<file path="src/rtl/dropout_pkg.sv">
// Shared constants and helpers for the dropout unit: LFSR geometry, per-lane seed derivation
// and the Galois LFSR step function.
package dropout_pkg;

  localparam int          LFSR_W      = 16;
  localparam logic [15:0] LFSR_TAPS   = 16'hB400;
  localparam logic [15:0] SEED_STRIDE = 16'h9E37;

  // Lanes are spread over the sequence by a fixed stride; zero would lock the LFSR up.
  function automatic logic [LFSR_W-1:0] lane_seed(input logic [LFSR_W-1:0] base,
                                                  input int unsigned       lane);
    logic [31:0]       mult;
    logic [LFSR_W-1:0] s;
    mult = lane * {16'd0, SEED_STRIDE};
    s    = base + mult[LFSR_W-1:0];
    if (s == '0) s = 16'h0001;
    return s;
  endfunction

  function automatic logic [LFSR_W-1:0] lfsr_next(input logic [LFSR_W-1:0] v);
    return v[0] ? ((v >> 1) ^ LFSR_TAPS) : (v >> 1);
  endfunction

endpackage

</file>
<file path="src/rtl/dropout_lfsr.sv">
// One 16-bit Galois LFSR lane: reset or load returns it to its seed, step advances one position.
module dropout_lfsr
  import dropout_pkg::*;
(
  input  logic              clk,
  input  logic              reset,
  input  logic              load,
  input  logic              step,
  input  logic [LFSR_W-1:0] seed,
  output logic [LFSR_W-1:0] value
);

  logic [LFSR_W-1:0] value_q;

  // Reload wins over advance so a seed_load always lands on the seed itself.
  always_ff @(posedge clk or posedge reset) begin
    if (reset) begin
      value_q <= seed;
    end else if (load) begin
      value_q <= seed;
    end else if (step) begin
      value_q <= lfsr_next(value_q);
    end
  end

  assign value = value_q;

endmodule

</file>
<file path="src/rtl/dropout_unit.sv">
// Per-lane random dropout with a one-beat output register and a saturating drop counter.
// Optional keep-lane Q8.8 scaling is built only when DROPOUT_SCALE_EN is defined.
module dropout_unit
  import dropout_pkg::*;
#(
  parameter int          LANES = 8,
  parameter int          DW    = 16,
  parameter logic [15:0] SEED  = 16'hACE1
) (
  input  logic                  clk,
  input  logic                  reset,
  input  logic                  enable,
  input  logic [15:0]           thresh,
  input  logic [15:0]           scale,
  input  logic                  seed_load,
  input  logic                  stat_clr,
  input  logic                  in_valid,
  output logic                  in_ready,
  input  logic [LANES*DW-1:0]   in_data,
  output logic                  out_valid,
  input  logic                  out_ready,
  output logic [LANES*DW-1:0]   out_data,
  output logic [LANES-1:0]      mask_out,
  output logic [31:0]           drop_count
);

  logic                  accept;
  logic                  lfsr_step;
  logic [LFSR_W-1:0]     lfsr_val [LANES];

  logic                  ov_q, ov_d;
  logic [LANES*DW-1:0]   od_q, od_d;
  logic [LANES-1:0]      mask_q, mask_d;
  logic [31:0]           cnt_q, cnt_d;
  logic [LANES-1:0]      keep_c;
  logic [31:0]           drops_c;

  assign in_ready  = !ov_q || out_ready;
  assign accept    = in_valid && in_ready;
  assign lfsr_step = accept && enable;

  for (genvar i = 0; i < LANES; i++) begin : g_lane
    localparam logic [LFSR_W-1:0] LANE_SEED = lane_seed(SEED, i);
    dropout_lfsr u_lfsr (
      .clk   (clk),
      .reset (reset),
      .load  (seed_load),
      .step  (lfsr_step),
      .seed  (LANE_SEED),
      .value (lfsr_val[i])
    );
  end

  function automatic logic [31:0] sat_add32(input logic [31:0] a, input logic [31:0] b);
    logic [32:0] sum;
    sum = {1'b0, a} + {1'b0, b};
    return sum[32] ? 32'hFFFF_FFFF : sum[31:0];
  endfunction

`ifdef DROPOUT_SCALE_EN
  localparam logic signed [DW-1:0] DMAX = {1'b0, {(DW-1){1'b1}}};
  localparam logic signed [DW-1:0] DMIN = {1'b1, {(DW-1){1'b0}}};

  function automatic logic signed [DW-1:0] sat_dw(input logic signed [DW+16:0] v);
    logic signed [DW+16:0] hi, lo;
    hi = {{17{1'b0}}, DMAX};
    lo = {{17{1'b1}}, DMIN};
    if (v > hi)      return DMAX;
    else if (v < lo) return DMIN;
    else             return v[DW-1:0];
  endfunction

  // Product is widened by one bit so the unsigned scale can enter as a positive signed operand.
  function automatic logic signed [DW-1:0] scale_lane(input logic signed [DW-1:0] x,
                                                      input logic [15:0]          s);
    logic signed [DW+16:0] xe, se, prod;
    xe   = {{17{x[DW-1]}}, x};
    se   = {{(DW+1){1'b0}}, s};
    prod = xe * se;
    return sat_dw(prod >>> 8);
  endfunction
`else
  logic scale_unused;
  assign scale_unused = ^scale;
`endif

  always_comb begin
    ov_d    = ov_q;
    od_d    = od_q;
    mask_d  = mask_q;
    cnt_d   = cnt_q;
    keep_c  = '1;
    drops_c = '0;
    if (accept) begin
      for (int i = 0; i < LANES; i++) begin
        keep_c[i] = !enable || (lfsr_val[i] >= thresh);
`ifdef DROPOUT_SCALE_EN
        od_d[i*DW +: DW] = keep_c[i] ? scale_lane(in_data[i*DW +: DW], scale) : '0;
`else
        od_d[i*DW +: DW] = keep_c[i] ? in_data[i*DW +: DW] : '0;
`endif
        drops_c = drops_c + {31'd0, ~keep_c[i]};
      end
      mask_d = keep_c;
      ov_d   = 1'b1;
      cnt_d  = sat_add32(cnt_q, drops_c);
    end else if (out_ready) begin
      ov_d = 1'b0;
    end
    if (stat_clr) cnt_d = '0;
  end

  // Output register stage: one beat of latency, held while the consumer stalls.
  always_ff @(posedge clk or posedge reset) begin
    if (reset) begin
      ov_q   <= 1'b0;
      od_q   <= '0;
      mask_q <= '0;
      cnt_q  <= '0;
    end else begin
      ov_q   <= ov_d;
      od_q   <= od_d;
      mask_q <= mask_d;
      cnt_q  <= cnt_d;
    end
  end

  assign out_valid  = ov_q;
  assign out_data   = od_q;
  assign mask_out   = mask_q;
  assign drop_count = cnt_q;

endmodule

</file>
<file path="config.mk">
export PLATFORM = asap7
export DESIGN_NAME = dropout_unit
export DESIGN_NICKNAME = d
export VERILOG_FILES = /design/src/rtl/dropout_pkg.sv /design/src/rtl/dropout_lfsr.sv /design/src/rtl/dropout_unit.sv
export SDC_FILE = /design/constraint.sdc
export NUM_CORES = 1
export LEC_CHECK = 0
export ABC_CLOCK_PERIOD_IN_PS = 1280
export BUFFER_PORTS_ARGS = -buffer_cell BUFx4_ASAP7_75t_R
export CORE_MARGIN = 0.5
export CORE_UTILIZATION = 57
export CORNER = BC
export DETAILED_ROUTE_END_ITERATION = 8
export PLACE_DENSITY = 0.84
export SYNTH_ARGS = -nofsm -noshare
export SYNTH_HDL_FRONTEND = slang
export SYNTH_SLANG_ARGS = --single-unit
</file>
<file path="constraint.sdc">
# times in ps, capacitances in fF
create_clock -name clk -period 1280 [get_ports clk]
set_input_delay 192 -clock clk [delete_from_list [all_inputs] [get_ports clk]]
set_output_delay 192 -clock clk [all_outputs]
set_load 2 [all_outputs]
</file>
==> impl_metrics.csv, run 1 <==
group,metric,value,unit
routing,postRouteAntennaNets,0,
logic_synthesis,syn-cell-area,238,sq um
timing,worst_pin_slew,280,ps
logic_synthesis,ys_ff_latch,297,
clocking,cts_hold_buffers,0,
global_route,grt_max_degree,113,
final_layout,area_delta_synth_final,20.8,%
placement,dp_hpwl,3580,um
power_and_ir_drop,p_per_area,3010,nW/um^2
min_path,holdPathStages,1,
power_and_ir_drop,peakVddDrop,1470,uV
routing,wl_per_cell,2.37,um
global_route,first_global_vias,15707,
global_route,grt_first_pass_wirelength,8230,um
clocking,cts-root-buf,"BUFx4",
min_path,hold_path.startpoint,"out_data[90]",
setup_path,r2r-end,"drop_count[8]",
timing,rsz0062_at_grt,"false",
timing,finalHoldWorstSlack,38.7,ps
clocking,clkLatencyLatePin,74,ps
clocking,cts.path.max_buffers,3,
routing,drc,0,
timing,tns,0,ps
logic_synthesis,ys.flop_type,"DFFASRHQNx1",
floorplan,core_area,412,sq um
timing,finalCritPeriodShare,0.736,
logic_synthesis,synth_compound_area_frac,0.254,
final_layout,fillers,2020,
global_route,overflow,0,
clocking,postCtsSetupBuffers,0,
timing,drv_slew,0,
floorplan,die_h,21.4,um
floorplan,die_x,21.4,um
setup_path,worstPathRequired,1336,ps
timing,finClkSkew,5.61,ps
logic_synthesis,synthCells,1528,
timing,fmax,1.06,GHz
logic_synthesis,syn_avg_cell_area,0.156,sq um
min_path,hold_path.class,"reg -> reg",
clocking,clk_pin_slew,12,ps
placement,io_buffers,320,
clocking,cts.sinks,297,
job,cap_violations,0,
min_path,whs_endpoint,"out_data[90]",
logic_synthesis,synth_comb_area_leader,"compound AO/OA/AOI/OAI gates",
setup_path,critPathKind,"in -> reg",
clocking,cts_tree,"built",
floorplan,start_util,0.578,
setup_path,rr_startpoint,"g_lane[0].u_lfsr.value[0]",
routing,routed_via_density,7.93,
logic_synthesis,synth-simple-area-share,0.130,
clocking,cts_resized,0,
global_route,groute.usage.overall,0.137,
setup_path,worstPathArrival,998,ps
logic_synthesis,synthDistinctLibCells,43,
timing,final-hold-violation-count,0,
logic_synthesis,yosysSeqAreaShare,0.473,
final_layout,diodes,0,
setup_path,end_kind,"flop",
power_and_ir_drop,p_leak,0.141,uW
timing,period_needed,942,ps
setup_path,r2r_slack,421,ps
routing,drt_iter0_markers,527,
logic_synthesis,synthAdderAreaFrac,0.0192,
logic_synthesis,yosys_warnings,1,
clocking,cts_max_level,2,
final_layout,drive_gt1_frac,0.317,
routing,routed_wl,5280,um
floorplan,row_count,75,
timing,slew_headroom,0.126,
final_layout,fin_nets,2229,
setup_path,start_kind,"input pin",
outcome,status,"complete, no violations",
routing,vias,17692,
logic_synthesis,synth-xor-area-share,0.0452,
setup_path,rr_worst_depth,21,
placement,gp_congestion,0.566,
timing,setup_viol,0,
routing,drt_pass1_iterations,4,
floorplan,dieArea,460,sq um
floorplan,io_pins,337,
setup_path,crit_path_max_fanout,21,
clocking,numCtsBuffers,36,
logic_synthesis,async_reset_ff_frac,1.00,
## state kept, by name, indices dropped and copies added (netlist names)
| name | flops |
|---|---|
| out_valid | 1 |
| mask_out | 8 |
| drop_count | 32 |
| out_data | 128 |
| g_lane.u_lfsr.value | 128 |
## layout make-up
type / instances / area [sq um] / share of cell area
Tap cell: 150 / 4.37 / 0.0152
Multi-Input combinational cell: 906 / 107 / 0.372
Inverter: 189 / 8.30 / 0.0288
Clock buffer: 58 / 8.47 / 0.0295
Timing Repair Buffer: 330 / 33.7 / 0.117
Sequential cell: 297 / 113 / 0.391
Tie cell: 297 / 13.0 / 0.0452
Clock inverter: 3 / 0.248 / 0.000862
## layout by cell type (no fill, tap or decap), drive strengths merged, types with 47 or more instances in the layout
cell	synthesis	final
AND3	75	75
AO21	53	53
AO22	47	47
AOI22	62	62
BUF	135	388
DFFASRHQN	297	297
INV	189	192
NAND2	91	91
OAI22	131	131
OR3	54	54
TIEHI	1	297
XNOR2	64	64
## per-stage QoR
step,power [uW],std cells,worst slack [ps],cell area (sq um),util
6_report,866,2230,338,288,0.698
3_5_place_dp,580,2169,275,279,0.676
4_1_cts,867,2230,350,288,0.698
3_3_place_gp,577,2169,282,279,0.676
2_1_floorplan,507,1824,255,251,-
5_1_grt,892,2230,318,288,0.698
## cell families after synthesis
kind of cell    Yosys count
flops                   297
simple gates            342
other cells               1
buf+inv                 324
fa+ha+maj                32
compound gates          465
xor+xnor                 67
## where the power goes
part           total (uW)  leakage (uW)  internal (uW)  switching, uW
sequential            325        0.0334            298           26.3
clock                 290       0.00726            165            125
combinational         252         0.100            127            125
total                 866         0.141            590            276
## per-layer routing
layer | global-route usage | vias to the layer above | wire, um
M7 | 0 | - | 0
M6 | 0 | 0 | 4
M5 | 0.0364 | 2 | 210
M4 | 0.0314 | 258 | 750
M3 | 0.275 | 1494 | 2620
M2 | 0.335 | 9785 | 1700
M1 | - | 6153 | -
## synthesized netlist by cell type, types with 32 or more instances
| master | n | area (sq um) |
|---|---|---|
| DFFASRHQNx1 | 297 | 113 |
| INVx1 | 189 | 8.27 |
| OAI22x1 | 131 | 19.1 |
| BUFx2 | 114 | 8.31 |
| NAND2x1 | 90 | 7.87 |
| AND3x1 | 73 | 6.39 |
| XNOR2x2 | 63 | 10.1 |
| AOI22x1 | 62 | 9.04 |
| OR3x1 | 54 | 4.72 |
| AO21x1 | 52 | 4.55 |
| AO22x1 | 47 | 6.17 |
| OA211x2 | 36 | 4.20 |
| OA21x2 | 34 | 3.47 |
| OR2x2 | 32 | 2.80 |
## critical path: stages
cell and delay [ps]:
BUFx4 29, XNOR2x2 30, OR3x1 23, OR3x1 23
OR5x1 32, AND3x1 62, FAx1 120, INVx1 15
FAx1 74, INVx1 15, FAx1 81, FAx1 25
INVx1 28, FAx1 23, INVx1 18, OA21x2 23
OR5x1 49, NOR2x1 49, OR2x2 38, OR3x1 17
AND3x1 18
## how the worst max path moves through the flow
stage                from                        end  slack, ps
2_1_floorplan       reset  g_lane[0].u_lfsr.value[0]        255
3_3_place_gp   thresh[15]              drop_count[8]        282
3_5_place_dp   thresh[15]              drop_count[8]        275
4_1_cts        thresh[15]              drop_count[8]        350
5_1_grt        thresh[15]             drop_count[18]        318
6_report       thresh[15]              drop_count[8]        338
(Power assumes the default switching activity.)
==> run 2: changes to the inputs <==
--- a/config.mk
+++ b/config.mk
@@ -5,13 +5,14 @@
 export SDC_FILE = /design/constraint.sdc
 export NUM_CORES = 1
 export LEC_CHECK = 0
-export ABC_CLOCK_PERIOD_IN_PS = 1280
+export ABC_AREA = 1
+export ABC_CLOCK_PERIOD_IN_PS = 820
 export BUFFER_PORTS_ARGS = -buffer_cell BUFx4_ASAP7_75t_R
 export CORE_MARGIN = 0.5
-export CORE_UTILIZATION = 57
+export CORE_UTILIZATION = 52
 export CORNER = BC
 export DETAILED_ROUTE_END_ITERATION = 8
-export PLACE_DENSITY = 0.84
+export PLACE_DENSITY = 0.81
 export SYNTH_ARGS = -nofsm -noshare
 export SYNTH_HDL_FRONTEND = slang
 export SYNTH_SLANG_ARGS = --single-unit
==> constraint.sdc (replaced) <==
# times in ps, capacitances in fF
create_clock -name clk -period 820 [get_ports clk]
set_input_delay 123 -clock clk [delete_from_list [all_inputs] [get_ports clk]]
set_output_delay 123 -clock clk [all_outputs]
set_load 2 [all_outputs]
==> run 2 against run 1 <==
Net effect:
- synthesized cell count grew 23%
- register-to-register slack got worse by 250 ps
- worst setup slack worse by 200 ps
- core utilization is 7.4 points lower
- sequential cell count unchanged
- wire length is 6.2% higher
- sequential power grew 53%
- sequential share of layout area shrank 2.3 points
- global-route usage down 1.2 points
- non-clock buffer count down 4
- cell count rose by 16%
- die area is 17% higher
==> impl_metrics.csv, run 2 <==
group,metric,value,unit
routing,routed_wl,5610,um
logic_synthesis,yosysTopAreaCell,"DFFASRHQNx1",
setup_path,critPathKind,"in -> reg",
routing,postRouteAntennaNets,0,
floorplan,core_area,490,sq um
power_and_ir_drop,p_leak,0.147,uW
logic_synthesis,synth_top_cell_area_share,0.440,
timing,fmax,1.47,GHz
final_layout,fin_area,306,sq um
global_route,first_global_vias,17188,
outcome,status,"complete, no violations",
logic_synthesis,yosys-top-cells-count,"462 x INVx1, 297 x DFFASRHQNx1, 226 x OAI21x1, 155 x AO21x1, 81 x NOR2x1",
setup_path,worstPathRequired,868,ps
logic_synthesis,ys_ff_latch,297,
setup_path,end_kind,"flop",
timing,worst_pin_slew,289,ps
timing,final-hold-violation-count,0,
logic_synthesis,yosys_warnings,1,
setup_path,crit_path_max_fanout,31,
clocking,cts_resized,0,
placement,gp_congestion,0.579,
timing,slew_headroom,0.0957,
logic_synthesis,syn-cell-area,256,sq um
logic_synthesis,synth_area_leaders,"DFFASRHQNx1 44%, OAI21x1 10%, INVx1 7.9%, AO21x1 5.3%, AOI22x1 4.4%",
timing,finClkSkew,8.39,ps
placement,dp.cells,2559,
final_layout,drive_gt1_frac,0.222,
logic_synthesis,synthCells,1875,
routing,drt_pass1_iterations,4,
logic_synthesis,syn_avg_cell_area,0.137,sq um
clocking,postCtsSetupBuffers,0,
min_path,hold_path.class,"reg -> reg",
final_layout,diodes,0,
routing,vias,18509,
clocking,cts_tree,"built",
final_layout,fillers,2340,
final_layout,layout_common_cells,"461 x INVx1, 320 x BUFx4, 297 x DFFASRHQNx1, 297 x TIEHIx1, 226 x OAI21x1",
final_layout,final_common_cell,"INVx1",
final_layout,fin_nets,2586,
placement,io_buffers,320,
routing,routed_via_density,7.15,
logic_synthesis,synthDistinctLibCells,45,
floorplan,io_pins,337,
clocking,cts.sinks,297,
global_route,grt_max_degree,131,
final_layout,final_util,0.624,
global_route,overflow,0,
clocking,cts-root-buf,"BUFx8",
placement,dp_hpwl,4120,um
clocking,clk_pin_slew,14,ps
min_path,holdPathStages,1,
floorplan,row_count,82,
clocking,cts.path.max_buffers,3,
clocking,clkLatencyLatePin,68,ps
floorplan,die_h,23.2,um
global_route,groute.usage.overall,0.126,
global_route,grt_first_pass_wirelength,8900,um
power_and_ir_drop,p_per_area,4240,nW/um^2
floorplan,start_util,0.523,
floorplan,dieArea,538,sq um
timing,tns,0,ps
setup_path,worstPathArrival,729,ps
timing,drv_slew,0,
clocking,cts_hold_buffers,0,
timing,setup_viol,0,
routing,drc,0,
logic_synthesis,ys.flop_type,"DFFASRHQNx1",
final_layout,finalNonFillerCells,2588,
logic_synthesis,yosysSeqAreaShare,0.440,
setup_path,rr_worst_depth,21,
clocking,cts_max_level,1,
routing,wl_per_cell,2.17,um
setup_path,start_kind,"input pin",
timing,finalCritPeriodShare,0.830,
logic_synthesis,synth_most_common_cell,"INVx1",
job,cap_violations,0,
clocking,numCtsBuffers,17,
power_and_ir_drop,peakVddDrop,2240,uV
timing,rsz0062_at_grt,"false",
logic_synthesis,async_reset_ff_frac,1.00,
routing,drt_iter0_markers,495,
placement,dpl_cell_area,299,sq um
final_layout,area_delta_synth_final,19.4,%
timing,period_needed,681,ps
floorplan,die_x,23.2,um
-- run 2: final timing paths --
check                                            from                    endpoint  slack, ps
setup reg to reg           g_lane[0].u_lfsr.value[14]              drop_count[18]        172
hold / removal                            mask_out[4]                 mask_out[4]         38
min in group asynchronous                       reset                out_data[22]         71
hold reg to reg                           mask_out[4]                 mask_out[4]         38
setup / recovery                           thresh[13]              drop_count[18]        139
max in group asynchronous                       reset  g_lane[1].u_lfsr.value[14]        545
-- run 2: area by class of cell --
| class | count | area, sq um | share of cell area |
|---|---|---|---|
| Tap cell | 164 | 4.78 | 0.0156 |
| Timing Repair Buffer | 326 | 33.4 | 0.109 |
| Sequential cell | 297 | 113 | 0.368 |
| Multi-Input combinational cell | 1008 | 115 | 0.375 |
| Tie cell | 297 | 13.0 | 0.0425 |
| Clock buffer | 26 | 6.44 | 0.0211 |
| Inverter | 467 | 20.7 | 0.0676 |
| Clock inverter | 3 | 0.321 | 0.00105 |
-- run 2: kinds of logic (layout without fill, tap and decap cells) --
family	count (synthesis)	count (layout)	synth area share
buf+inv	569	822	0.114
simple gates	304	304	0.116
compound gates	623	623	0.282
fa+ha+maj	25	25	0.0142
xor+xnor	56	56	0.0351
other cells	1	297	0.000171
flops	297	297	0.440
-- run 2: per-layer routing --
| metal | routed length (um) | track usage | up-vias | part of all wire |
|---|---|---|---|---|
| M6 | 0 | 0 | 2 | 0 |
| M4 | 756 | 0.0319 | 226 | 0.13 |
| M2 | 1860 | 0.300 | 10166 | 0.33 |
| M5 | 236 | 0.0269 | 2 | 0.042 |
| M7 | 1 | 0 | - | 0.00018 |
| M1 | - | - | 6782 | - |
| M3 | 2760 | 0.257 | 1331 | 0.49 |
-- run 2: worst max-delay path: stages --
cell and delay [ps]:
BUFx4 23, INVx1 27, AOI22x1 17, INVx1 7, OR4x1 32, AOI211x1 21
NOR2x1 21, FAx1 49, INVx1 13, FAx1 58, INVx1 12, FAx1 68
FAx1 23, INVx1 23, FAx1 23, INVx1 19, NOR2x2 15, NOR2x2 12
NOR2x2 14, NAND2x2 15, NOR3x2 63, AOI21x1 19, OAI21x1 12
-- run 2: metrics by stage --
step / total power (uW) / hold WS [ps] / setup slack (ps)
detailed placement: 893 / 38.4 / 79.7
CTS: 1300 / 38.5 / 147
floorplan: 776 / 36.9 / 169
global placement: 888 / 37.9 / 86.0
global route: 1330 / 39.4 / 120
finish: 1300 / 38.4 / 139
-- run 2: report_power, final --
group          internal (uW)  switching [uW]  leakage, uW  total [uW]
Sequential               459            38.0       0.0334         497
Combinational            178             209        0.107         387
Clock                    220             193      0.00651         413
==> run 3: changes to the inputs <==
--- a/config.mk
+++ b/config.mk
@@ -6,13 +6,13 @@
 export NUM_CORES = 1
 export LEC_CHECK = 0
 export ABC_AREA = 1
-export ABC_CLOCK_PERIOD_IN_PS = 820
+export ABC_CLOCK_PERIOD_IN_PS = 661
 export BUFFER_PORTS_ARGS = -buffer_cell BUFx4_ASAP7_75t_R
 export CORE_MARGIN = 0.5
-export CORE_UTILIZATION = 52
+export CORE_UTILIZATION = 58
 export CORNER = BC
 export DETAILED_ROUTE_END_ITERATION = 8
-export PLACE_DENSITY = 0.81
+export PLACE_DENSITY = 0.85
 export SYNTH_ARGS = -nofsm -noshare
 export SYNTH_HDL_FRONTEND = slang
 export SYNTH_SLANG_ARGS = --single-unit
==> constraint.sdc (replaced) <==
# times in ps, capacitances in fF
create_clock -name clk -period 661 [get_ports clk]
set_input_delay 99.15 -clock clk [delete_from_list [all_inputs] [get_ports clk]]
set_output_delay 99.15 -clock clk [all_outputs]
set_load 2 [all_outputs]
==> run 3 against run 2 <==
Net effect:
- die area decreased by 9.9%
- cell count grew 2.0%
- worst hold slack worse by 1.4 ps
- via count increased by 1.7%
- final area rose by 1.9%
- total power increased by 34%
- core utilization up 9.1 points
- count of clock-buffer cells in the layout grew 35
- first-iteration DRC count grew 2.6%
- sequential share of layout area fell by 0.67 points
- critical path type is now reg -> reg
- critical endpoint is now drop_count[7]
- largest cell class unchanged
==> impl_metrics.csv, run 3 (synthesized netlist as in run 2, its figures left out) <==
group,metric,value,unit
clocking,cts.path.max_buffers,3,
final_layout,diodes,0,
setup_path,crit_path_max_fanout,24,
final_layout,finalNonFillerCells,2641,
floorplan,dieArea,485,sq um
floorplan,die_x,22.0,um
clocking,postCtsSetupBuffers,0,
clocking,clkLatencyLatePin,75,ps
clocking,cts-root-buf,"BUFx4",
placement,dp_slack,-4.43,ps
floorplan,die_h,22.0,um
placement,dp.cells,2576,
timing,fin_ws,48.6,ps
final_layout,final_common_cell,"INVx1",
power_and_ir_drop,p_leak,0.151,uW
clocking,cts_resized,0,
timing,period_needed,612,ps
outcome,status,"complete, no violations",
floorplan,start_util,0.588,
routing,vias,18821,
power_and_ir_drop,p_per_area,5570,nW/um^2
timing,fmax,1.63,GHz
global_route,groute.usage.overall,0.139,
timing,tns,0,ps
clocking,numCtsBuffers,36,
final_layout,drive_gt1_frac,0.242,
routing,postRouteAntennaNets,0,
global_route,grt_max_degree,131,
timing,setup_viol,0,
placement,dp_hpwl,4150,um
timing,worst_pin_slew,292,ps
min_path,hold_path.class,"in -> async",
clocking,clk_pin_slew,12,ps
timing,finalHoldWorstSlack,37.0,ps
placement,io_buffers,320,
job,cap_violations,0,
routing,drt_iter0_markers,508,
final_layout,fin_area,311,sq um
setup_path,worstPathRequired,719,ps
final_layout,layout_common_cells,"461 x INVx1, 325 x BUFx4, 297 x DFFASRHQNx1, 297 x TIEHIx1, 226 x OAI21x1",
timing,finClkSkew,5.29,ps
floorplan,row_count,77,
routing,routed_wl,5660,um
routing,routed_via_density,7.13,
placement,gp_congestion,0.575,
timing,finalCritPeriodShare,0.926,
floorplan,core_area,436,sq um
setup_path,end_kind,"flop",
timing,slew_headroom,0.0875,
routing,wl_per_cell,2.14,um
timing,rsz0062_at_grt,"false",
final_layout,fin_nets,2632,
global_route,first_global_vias,17159,
routing,drt_pass1_iterations,4,
clocking,cts.sinks,297,
clocking,cts_max_level,2,
power_and_ir_drop,peakVddDrop,2840,uV
floorplan,io_pins,337,
placement,dpl_cell_area,301,sq um
timing,drv_slew,0,
timing,final-hold-violation-count,0,
global_route,overflow,0,
final_layout,fillers,2123,
clocking,cts_hold_buffers,0,
setup_path,critPathKind,"reg -> reg",
routing,drc,0,
global_route,grt_first_pass_wirelength,8830,um
final_layout,area_delta_synth_final,21.6,%
clocking,cts_tree,"built",
setup_path,worstPathArrival,670,ps
setup_path,start_kind,"flop",
-- run 3: cell types whose count changed in the layout (fill, tap and decap cells not counted), sizes merged --
cell and change:
BUF +62, CKINVDC +1
-- run 3: metrics by stage --
stage	total power, uW	util
after floorplan	963	-
after global placement	1110	0.691
after detailed placement	1110	0.691
after CTS	1740	0.715
after global routing	1780	0.715
final	1730	0.715
-- run 3: metal layers --
metal	share of wire	wire [um]	GRT usage
M5	0.042	239	0.0343
M4	0.14	792	0.0398
M2	0.32	1800	0.328
M7	0	0	0
M3	0.50	2820	0.285
M6	0	0	0
-- run 3: worst paths after layout --
check                                      startpoint                   endpoint  slack (ps)  cells after the start
max in group asynchronous                       reset  g_lane[5].u_lfsr.value[6]         487                      3
hold / removal                                  reset               out_data[37]          37                      2
setup / recovery           g_lane[0].u_lfsr.value[14]              drop_count[7]          49                     22
min in group clk                          mask_out[0]                mask_out[0]          39                      1
hold reg to reg                           mask_out[0]                mask_out[0]          39                      1
setup reg to reg           g_lane[0].u_lfsr.value[14]              drop_count[7]          49                     22
-- run 3: power by group --
part	leakage [uW]	switching [uW]	internal, uW
combinational	0.109	261	226
clock	0.00861	253	376
sequential	0.0334	46.9	571
-- run 3: layout make-up --
| type | instances | area, sq um | share of cell area |
|---|---|---|---|
| Sequential cell | 297 | 113 | 0.362 |
| Clock inverter | 4 | 0.569 | 0.00183 |
| Tap cell | 154 | 4.49 | 0.0144 |
| Timing Repair Buffer | 353 | 35.8 | 0.115 |
| Tie cell | 297 | 13.0 | 0.0417 |
| Inverter | 467 | 20.7 | 0.0663 |
| Clock buffer | 61 | 9.70 | 0.0311 |
| Multi-Input combinational cell | 1008 | 115 | 0.368 |
-- run 3: critical path, stage by stage, from the launching register on --
cell and delay [ps]:
DFFASRHQNx1 54, AND2x2 23, OR4x1 27, OR4x1 32, AOI211x1 21, NOR2x1 21
FAx1 50, INVx1 13, FAx1 58, INVx1 12, FAx1 69, FAx1 23
INVx1 16, FAx1 19, INVx1 19, NOR2x2 15, NOR2x2 12, NOR2x2 15
NAND2x2 15, NOR3x2 11, BUFx6f 21, OAI21x1 15, OAI21x1 10
